`src/rtl/uart_pkg.sv`:
```
// Shared types and constants for the UART receive front end.
//   DATA_WIDTH      payload bits per frame, LSB first
//   PRESCALE_WIDTH  width of the Prescale input (oversampling ratio, max 32)
//   rx_state_e      receiver frame state
//   PAR_EVEN/ODD    PAR_TYP encodings
package uart_pkg;

   localparam int unsigned DATA_WIDTH     = 8;
   localparam int unsigned PRESCALE_WIDTH = 6;
   localparam int unsigned BIT_CNT_WIDTH  = $clog2(DATA_WIDTH);

   typedef enum logic [2:0] {
      IDLE,
      START,
      DATA,
      PARITY,
      STOP
   } rx_state_e;

   localparam logic PAR_EVEN = 1'b0;
   localparam logic PAR_ODD  = 1'b1;

   // 2-of-3 vote used to decide a bit from its three mid-bit samples
   function automatic logic majority3(input logic a, input logic b, input logic c);
      return (a & b) | (a & c) | (b & c);
   endfunction

endpackage

```
`src/rtl/uart_rx_frontend_if.sv`:
```
// Serial line, configuration and parallel result of the UART receiver.
//   master: drives RX_IN/Prescale/PAR_EN/PAR_TYP, observes the result
//   slave : the receiver; drives P_DATA/data_valid/par_err/stp_err
interface uart_rx_frontend_if;
   import uart_pkg::*;

   logic                      RX_IN;
   logic [PRESCALE_WIDTH-1:0] Prescale;
   logic                      PAR_EN;
   logic                      PAR_TYP;
   logic [DATA_WIDTH-1:0]     P_DATA;
   logic                      data_valid;
   logic                      par_err;
   logic                      stp_err;

   modport master (
      output RX_IN, Prescale, PAR_EN, PAR_TYP,
      input  P_DATA, data_valid, par_err, stp_err
   );

   modport slave (
      input  RX_IN, Prescale, PAR_EN, PAR_TYP,
      output P_DATA, data_valid, par_err, stp_err
   );

endinterface

```
`src/rtl/uart_rx_sampler.sv`:
```
// Per-bit oversampling: runs edge_cnt 0..P-1, captures RX_IN at P/2-1, P/2
// and P/2+1, and strobes bit_done at edge_cnt = P-1 with the majority value.
//   CLK, RST     clock, synchronous active-high reset
//   RX_IN        serial line
//   P            even oversampling ratio latched by the frame controller
//   run          frame in progress (edge_cnt held at 0 otherwise)
//   sampled_bit  majority of the three captured samples (decoded from registers)
//   bit_done     high on the last edge_cnt cycle of a bit (decoded from registers)
module uart_rx_sampler
   import uart_pkg::*;
(
   input  logic                      CLK,
   input  logic                      RST,
   input  logic                      RX_IN,
   input  logic [PRESCALE_WIDTH-1:0] P,
   input  logic                      run,
   output logic                      sampled_bit,
   output logic                      bit_done
);

   logic [PRESCALE_WIDTH-1:0] r_edge_cnt;
   logic [2:0]                r_samp;
   logic [PRESCALE_WIDTH-1:0] w_half;

   assign w_half      = P >> 1;
   assign bit_done    = run && (r_edge_cnt == (P - PRESCALE_WIDTH'(1)));
   assign sampled_bit = majority3(r_samp[0], r_samp[1], r_samp[2]);

   // Edge counter and mid-bit sample capture
   always_ff @(posedge CLK) begin
      if (RST) begin
         r_edge_cnt <= '0;
         r_samp     <= '0;
      end else if (!run) begin
         r_edge_cnt <= '0;
      end else begin
         r_edge_cnt <= bit_done ? '0 : r_edge_cnt + PRESCALE_WIDTH'(1);
         if (r_edge_cnt == (w_half - PRESCALE_WIDTH'(1))) r_samp[0] <= RX_IN;
         if (r_edge_cnt == w_half)                         r_samp[1] <= RX_IN;
         if (r_edge_cnt == (w_half + PRESCALE_WIDTH'(1)))  r_samp[2] <= RX_IN;
      end
   end

endmodule

```
`src/rtl/uart_rx_frontend.sv`:
```
// UART receiver front end: frame FSM, LSB-first shift register, parity check
// and registered result pulses. One result pulse per completed frame.
//   CLK, RST  UART oversampling clock, synchronous active-high reset
//   bus       slave side of uart_rx_frontend_if (RX_IN and config in;
//             P_DATA, data_valid, par_err, stp_err out, all registered)
module uart_rx_frontend
   import uart_pkg::*;
(
   input  logic                CLK,
   input  logic                RST,
   uart_rx_frontend_if.slave   bus
);

   rx_state_e                 r_state;
   rx_state_e                 w_state_nx;
   logic [PRESCALE_WIDTH-1:0] r_p;
   logic                      r_par_en;
   logic                      r_par_typ;
   logic [BIT_CNT_WIDTH-1:0]  r_bit_cnt;
   logic [DATA_WIDTH-1:0]     r_shift;
   logic                      r_par_bad;
   logic [DATA_WIDTH-1:0]     r_p_data;
   logic                      r_data_valid;
   logic                      r_par_err;
   logic                      r_stp_err;

   logic w_start;
   logic w_run;
   logic w_sampled;
   logic w_bit_done;
   logic w_last_data;

   // c0: falling line seen while idle; the sampler counts this cycle as edge 0
   assign w_start     = (r_state == IDLE) && !bus.RX_IN;
   assign w_run       = (r_state != IDLE) || w_start;
   assign w_last_data = (r_bit_cnt == BIT_CNT_WIDTH'(DATA_WIDTH - 1));

   uart_rx_sampler u_sampler (
      .CLK         (CLK),
      .RST         (RST),
      .RX_IN       (bus.RX_IN),
      .P           (r_p),
      .run         (w_run),
      .sampled_bit (w_sampled),
      .bit_done    (w_bit_done)
   );

   // State register
   always_ff @(posedge CLK) begin
      if (RST) r_state <= IDLE;
      else     r_state <= w_state_nx;
   end

   // Next-state logic
   always_comb begin
      w_state_nx = r_state;
      unique case (r_state)
         IDLE:    if (w_start) w_state_nx = START;
         START:   if (w_bit_done) w_state_nx = w_sampled ? IDLE : DATA;
         DATA:    if (w_bit_done && w_last_data) w_state_nx = r_par_en ? PARITY : STOP;
         PARITY:  if (w_bit_done) w_state_nx = STOP;
         STOP:    if (w_bit_done) w_state_nx = IDLE;
         default: w_state_nx = IDLE;
      endcase
   end

   // Config latch, data path and result pulses
   always_ff @(posedge CLK) begin
      if (RST) begin
         r_p          <= '0;
         r_par_en     <= 1'b0;
         r_par_typ    <= PAR_EVEN;
         r_bit_cnt    <= '0;
         r_shift      <= '0;
         r_par_bad    <= 1'b0;
         r_p_data     <= '0;
         r_data_valid <= 1'b0;
         r_par_err    <= 1'b0;
         r_stp_err    <= 1'b0;
      end else begin
         r_data_valid <= 1'b0;
         r_par_err    <= 1'b0;
         r_stp_err    <= 1'b0;
         if (w_start) begin
            // Prescale LSB is forced to 0 so P is always even
            r_p       <= bus.Prescale & ~PRESCALE_WIDTH'(1);
            r_par_en  <= bus.PAR_EN;
            r_par_typ <= bus.PAR_TYP;
            r_bit_cnt <= '0;
            r_par_bad <= 1'b0;
         end
         if (w_bit_done) begin
            case (r_state)
               DATA: begin
                  r_shift   <= {w_sampled, r_shift[DATA_WIDTH-1:1]};
                  r_bit_cnt <= r_bit_cnt + BIT_CNT_WIDTH'(1);
               end
               PARITY: r_par_bad <= w_sampled != (^r_shift ^ r_par_typ);
               STOP: begin
                  // Framing error outranks parity error; data only on a clean frame
                  if (!w_sampled)     r_stp_err <= 1'b1;
                  else if (r_par_bad) r_par_err <= 1'b1;
                  else begin
                     r_p_data     <= r_shift;
                     r_data_valid <= 1'b1;
                  end
               end
               default: ;
            endcase
         end
      end
   end

   assign bus.P_DATA     = r_p_data;
   assign bus.data_valid = r_data_valid;
   assign bus.par_err    = r_par_err;
   assign bus.stp_err    = r_stp_err;

endmodule
```
`src/flat_wrapper.sv`:
```
// flat-port wrapper written by rule: the top's interface ports become plain ports
module uart_rx_frontend_flat import uart_pkg::*;
  (CLK, RST, bus_RX_IN, bus_Prescale, bus_PAR_EN, bus_PAR_TYP, bus_P_DATA, bus_data_valid, bus_par_err, bus_stp_err);
  uart_rx_frontend_if bus_i ();
  input  logic CLK;
  input  logic RST;
  input wire logic [$bits(bus_i.RX_IN)-1:0] bus_RX_IN;
  input wire logic [$bits(bus_i.Prescale)-1:0] bus_Prescale;
  input wire logic [$bits(bus_i.PAR_EN)-1:0] bus_PAR_EN;
  input wire logic [$bits(bus_i.PAR_TYP)-1:0] bus_PAR_TYP;
  output wire logic [$bits(bus_i.P_DATA)-1:0] bus_P_DATA;
  output wire logic [$bits(bus_i.data_valid)-1:0] bus_data_valid;
  output wire logic [$bits(bus_i.par_err)-1:0] bus_par_err;
  output wire logic [$bits(bus_i.stp_err)-1:0] bus_stp_err;
  assign bus_i.RX_IN = bus_RX_IN;
  assign bus_i.Prescale = bus_Prescale;
  assign bus_i.PAR_EN = bus_PAR_EN;
  assign bus_i.PAR_TYP = bus_PAR_TYP;
  assign bus_P_DATA = bus_i.P_DATA;
  assign bus_data_valid = bus_i.data_valid;
  assign bus_par_err = bus_i.par_err;
  assign bus_stp_err = bus_i.stp_err;
  uart_rx_frontend u_core (.CLK(CLK), .RST(RST), .bus(bus_i));
endmodule
```
`config.mk`:
```
export PLATFORM = ihp-sg13g2
export DESIGN_NAME = uart_rx_frontend_flat
export DESIGN_NICKNAME = d
export VERILOG_FILES = /design/src/rtl/uart_pkg.sv /design/src/rtl/uart_rx_frontend_if.sv /design/src/rtl/uart_rx_sampler.sv /design/src/rtl/uart_rx_frontend.sv /design/src/flat_wrapper.sv
export SDC_FILE = /design/constraint.sdc
export NUM_CORES = 1
export LEC_CHECK = 0
export BUFFER_PORTS_ARGS = -buffer_cell sg13g2_buf_2
export CAP_MARGIN = 20
export CORE_ASPECT_RATIO = 2
export CORE_MARGIN = 20
export CORE_UTILIZATION = 30
export CTS_CLUSTER_SIZE = 7
export DETAILED_ROUTE_END_ITERATION = 8
export PLACE_DENSITY = 0.58
export RECOVER_POWER = 25
export SETUP_SLACK_MARGIN = 0.2
export SLEW_MARGIN = 5
export SYNTH_ARGS = -nofsm -noshare
export SYNTH_HDL_FRONTEND = slang
export SYNTH_HIERARCHICAL = 1
export SYNTH_SLANG_ARGS = --single-unit
```
`constraint.sdc`:
```
create_clock -name CLK -period 1.8 [get_ports CLK]
set_clock_uncertainty 0.05 [all_clocks]
set_input_delay 0.18 -clock CLK [delete_from_list [all_inputs] [get_ports CLK]]
set_output_delay 0.18 -clock CLK [all_outputs]
set_load 0.03 [all_outputs]
```
Word level (Yosys, flattened, before mapping)
Index checks and enable logic that the tools add are counted.

Register bits after elaboration: 42. Bits in latches: 0. Bits in writable memories: 0. ROM bits: 0. Input port bits: 11. Output and inout port bits: 11. Logic and storage cells: 80. Memories: 0.

Add/sub/neg operators: 5. $mul: 0. Divide/modulo/power cells: 0. Magnitude comparators: 0. Eq/ne operators: 15. Shift-type cells: 0. Multiplexer cells: 17. Bitwise operators: 11. Reductions and logical operators: 17.

Operator list (count): two-way mux 3 bit (9); equality test 6 bit (3); case mux 3 bit (5 select lines) (1); AND reduction 2 bit (4); parity 8 bit (1); adder 5 x 1 -> 6 bit, second input constant (1); adder 6 x 1 -> 6 bit, second input constant (1); equality test 3 x 2 -> 1 bit, second input constant (2); equality test 3 bit, second input constant (2); equality test 6 x 5 -> 1 bit (1); two-way mux 1 bit (6); != test 2 bit, second input constant (3); OR reduction 3 bit (2); subtractor 5 x 1 -> 6 bit, second input constant (1); subtractor 6 x 1 -> 6 bit, second input constant (1); NOT 1 bit (5); AND reduction 5 bit (1); != test 2 x 1 -> 1 bit, second input constant (2); AND reduction 4 bit (1); OR reduction 4 bit (1); adder 3 x 1 -> 3 bit, second input constant (1); AND 1 bit (3); equality test 3 x 1 -> 1 bit, second input constant (1); logical AND 1 bit (3); 8 further kinds (9).

Longest topological paths before layout
Depth after elaboration: 7. Mapped depth: 11. Mapped depth without buffers: 9.

By module
Netlist, hierarchy kept.

By module, submodules not included: uart_rx_frontend (times used 1, cells an instance 173, area each 2919.4 um2); uart_rx_sampler (times used 1, cells an instance 115, area each 1649.3 um2).

Worst setup path after synthesis
Ideal clock, no wire load.

Path kind: register to register. From: reg u_core.r_p[3]. To: reg u_core.r_p_data[2] (netlist: u_core/bus.P_DATA[2]). Data arrival time: 1.698 ns. Required time: 1.624 ns. Setup slack: -0.074 ns. Cell stages (with the launch flop): 10. Path buffers: 1. Cells stage by stage: dfrbpq_1 > xor2_1 > mux2_1 > mux2_1 > nor4_2 > nand3_1 > nor3_2 > buf_8 > nand2b_1 > a21oi_1.

Longest elaborated chain between the ends: 4.

RTL lines: from (decl) (line uart_rx_frontend.sv:16) `logic [PRESCALE_WIDTH-1:0] r_p;`; from (signal assigned) (line uart_rx_frontend.sv:86) `r_p <= bus.Prescale & ~PRESCALE_WIDTH'(1);`; subtractor 6 x 1 -> 6 bit (line uart_rx_sampler.sv:26) `assign bit_done = run && (r_edge_cnt == (P - PRESCALE_WIDTH'(1)));`; equality test 6 bit (line uart_rx_sampler.sv:26); logical AND 1 bit (line uart_rx_sampler.sv:26); named net u_core.w_bit_done (line uart_rx_frontend.sv:30) `logic w_bit_done;`; AND reduction 4 bit (no line); to (signal assigned) (line uart_rx_frontend.sv:104) `r_p_data <= r_shift;`; to (decl) (line uart_rx_frontend.sv:22) `logic [DATA_WIDTH-1:0] r_p_data;`.

The timed path passes the listed nets, and every way through them passes these cells. A chain may end at the register's enable or synchronous reset.

Final worst setup path
From: reg u_core.r_p[1]. To: reg u_core.r_shift[3].

Longest elaborated chain between the ends: 4.

RTL lines: subtractor 6 x 1 -> 6 bit (line uart_rx_sampler.sv:26); equality test 6 bit (line uart_rx_sampler.sv:26); logical AND 1 bit (line uart_rx_sampler.sv:26); named net u_core.w_bit_done (line uart_rx_frontend.sv:30); AND reduction 2 bit (no line); to (signal assigned) (line uart_rx_frontend.sv:95) `r_shift <= {w_sampled, r_shift[DATA_WIDTH-1:1]};`; to (decl) (line uart_rx_frontend.sv:20) `logic [DATA_WIDTH-1:0] r_shift;`.

The timed path passes the listed nets, and every way through them passes these cells.

==> results.md <==
- Status: finished, final reports clean
- Most common cell in the netlist: nand2_1
- Fraction of layout cells with a size suffix above 1: 18.0%
- Die width: 127 um
- Area contributors post-synth: dfrbpq_1 (45%), nand2_1 (7.5%), xnor2_1 (6.0%)
- Core area: 0.0148 mm2
- Largest net degree at the start of global routing: 9
- First-pass GRT wire length: 13.1 mm
- Post-synth top cells: nand2_1 (47), dfrbpq_1 (42), a21oi_1 (28)
- First drt pass iteration count: 5
- Vias post-DR: 2126
- Pins over their fanout limit: 0
- Worst EP arrival: 1.72 ns
- Type of the worst min-delay path: input port to register
- Full die area: 0.0273 mm2
- Syn avg cell area: 15.9 um2
- F_max: 580 MHz
- Clock root buffer: buf_8
- Height of the die: 215 um
- Sw Ratio: 17.4%
- Worst Setup End Kind: register
- Row cnt: 45
- Max rail drop VDD: 2.89 mV
- Actual slew at the worst max-slew pin: 0.371 ns
- Largest family of logic cells by synthesized area: simple AND/OR/NAND/NOR gates
- Sw power: 0.000369 W
- Max-cap check violation count: 0
- PwrDens: 375 mW/mm2
- Min setup slack post-route: about 0.077 ns
- I/O pins: 22
- Skew-Pair Late Insertion Delay: around 0.17 ns
- Worst setup SP type: register
- CTS clk-pin slew, worst paths: about 0.030 ns
- Post-route ant nets: 0
- Starting DRT DRC Count: 120
- Setup TNS: 0 ns
- Grt total ovfl: 0
- Slowest CP cell: dfrbpq_2
- Int Power: 0.00175 W
- Routed WL: 8.40 mm
- All-layer global routing usage: 4.47%
- Final min period: ~1.7 ns
- Starting Density: 30.9%
- Final setup vio count: 0
- Max Transition Viols Final: 0
- WP data required: 1.80 ns
- I/O Buffers: 20
- CP max FO: 7
- Per-cell routed wire length: 21.3 um
- Post-synth top area cell: dfrbpq_1
- Simple-Gate Fraction of Synth Area: between 20% and 30%
- Syn Inst Count: 288
- Post-synthesis xor/xnor area fraction: 9.21%
- Nets: 402
- Number of global-route vias before repair: about 2000
- P_leak: 586 nW
- Combinational share of power: 8.6%
- Sequential fraction of the synthesis area: 45.0%
- Flop pwr share: 61.6%
- RSZ-0062 raised after global routing: true
- Routability Congestion: 0.473
- Worst path max stage delay: 0.21 ns
- Final cycle utilization of the critical path: a little over nine tenths
- Deepest clock path buffer count: 2
- Buf+Inv Stages, Crit Path: 4
- Initial antenna violation count: 0
- Compound-Gate Fraction of Synth Area: 9.01%
- Clock Sink Count: 42
- Rel. slew slack: a little under nine tenths
- Crit path kind: register to register
- H-tree depth: 3
- Post-synth top area share: 45.0%
- Kind of cell adding the most delay to the critical path: simple AND/OR/NAND/NOR gates
- Vias/cell: 5.38
- Clock Power Share: 29.8%
- Mapped cell area: 0.00457 mm2
- Inserted Diodes: 0
- Hold slack: 0.126 ns
- CTS Buf Count: 9
- Post-layout util: about two fifths
- P&R area growth vs syn: 23.4%
- Synth Register Bits: 42
- Portion of netlist area occupied by mux cells: under 10%
- Hold Fails Final Rpt: 0
- Post-place setup slack: roughly 0.061 ns
- DRC Markers: 0
- CTS tree: done
- HPWL Detailed: 6.49 mm
- Well tap count: 0
- Ys flop type: dfrbpq_1
- CP cell instances: or3_1 -> mux2_1 -> mux2_1 -> nor4_2 -> buf_2 -> nor2b_2 -> buf_1 -> buf_2 -> nand2_2 -> buf_4 -> nand2_2 -> a21oi_1
- Post-synth cell types: 33
- Syn. warnings: 5
==> logic make-up (layout without fill, tap and decap cells) <==
kind of cell	Yosys count	count (layout)
muxes	7	7
AOI/OAI and AO/OA	43	43
DFF	42	42
other	3	48
xor gates and xnor gates	29	29
and+or+nand+nor	139	139
buffers and inverters	25	87
==> state kept, by name (all words and copies together), names as in the netlist <==
name and cells:
u_core/u_sampler/r_edge_cnt 6, u_core/r_p 5, u_core/r_par_typ 1, u_core/bus.stp_err 1
u_core/bus.data_valid 1, u_core/r_par_en 1, u_core/u_sampler/r_samp 3, u_core/r_state 3
u_core/r_par_bad 1, u_core/bus.par_err 1, u_core/bus.P_DATA 8, u_core/r_bit_cnt 3
u_core/r_shift 8
==> timing repair <==
item / CTS / global route
setup endpoints to repair: 20 / 26
gates resized for setup: 20 / 28
pin swaps: 18 / 16
hold buffers: 0 / 0
endpoints found under the hold margin: 0 / 0
setup buffers: 9 / 6
==> power groups by stage <==
stage	registers, W	clock network, W	logic [W]
2_1_floorplan	0.00131	0	0.000138
3_3_place_gp	0.00131	0	0.000163
3_5_place_dp	0.00131	0	0.000167
4_1_cts	0.00130	0.000649	0.000171
5_1_grt	0.00130	0.000687	0.000202
6_report	0.00130	0.000631	0.000182
==> final cells by class <==
| class | instances | area [um2] |
|---|---|---|
| Timing Repair Buffer | 64 | 577 |
| Fill cell | 976 | 9140 |
| Sequential cell | 42 | 2060 |
| Clock buffer | 9 | 212 |
| Clock inverter | 6 | 32.7 |
| Multi-Input combinational cell | 218 | 2360 |
| Tie cell | 48 | 348 |
| Inverter | 8 | 43.5 |
==> layer usage <==
layer	routed length, um	vias up	share of wire [%]	global-route usage, %
Metal1	-	1170	-	-
Metal2	5300	897	63	14.3
Metal3	2520	59	30	4.68
Metal4	580	0	6.9	0.156
Metal5	0	-	0	0
==> cell usage in the layout, fill, tap and decap left out, types with 2 or more instances in the layout <==
| master | count |
|---|---|
| nand2_2 | 18 |
| nor4_2 | 2 |
| nand3b_1 | 2 |
| o21ai_1 | 10 |
| inv_1 | 14 |
| dfrbpq_1 | 38 |
| a221oi_1 | 3 |
| xor2_1 | 10 |
| buf_2 | 13 |
| nand4_1 | 7 |
| a21oi_2 | 9 |
| and3_1 | 2 |
| buf_1 | 45 |
| nor3_1 | 16 |
| nor2_1 | 8 |
| mux2_1 | 7 |
| or2_1 | 2 |
| and2_1 | 7 |
| nand3_1 | 5 |
| nand2b_1 | 16 |
| nor2b_1 | 7 |
| dfrbpq_2 | 4 |
| xnor2_1 | 19 |
| tielo | 6 |
| nor3_2 | 6 |
| buf_8 | 14 |
| nand2_1 | 30 |
| a21oi_1 | 19 |
| or3_1 | 3 |
| nor4_1 | 4 |
| tiehi | 42 |
==> worst register-to-register path: stages, from the launching register on <==
cell,delay [ns]
dfrbpq_2,0.21
or3_1,0.19
mux2_1,0.13
mux2_1,0.12
nor4_2,0.20
buf_2,0.13
nor2b_2,0.11
buf_1,0.09
buf_2,0.08
nand2_2,0.09
buf_4,0.12
nand2_2,0.04
a21oi_1,0.06
==> per-stage QoR <==
stage | power (W) | std cells | instance area [um2]
after CTS | 0.00212 | 389 | 5430
final | 0.00212 | 395 | 5640
after detailed placement | 0.00148 | 365 | 5040
after global placement | 0.00148 | 365 | 5040
after global routing | 0.00219 | 395 | 5640
after floorplan | 0.00145 | 333 | 4910
==> path summary, 6_finish.rpt <==
check	start	endpoint	slack, ns	depth (start not counted)
setup / recovery	u_core/r_p[1]	u_core/r_shift[3]	0.08	12
hold reg to reg	u_core/bus.P_DATA[3]	u_core/bus.P_DATA[3]	0.25	2
hold / removal	bus_Prescale[2]	u_core/r_p[2]	0.13	3
setup reg to reg	u_core/r_p[1]	u_core/r_shift[3]	0.08	12
Power figures use the tool's default switching activity.
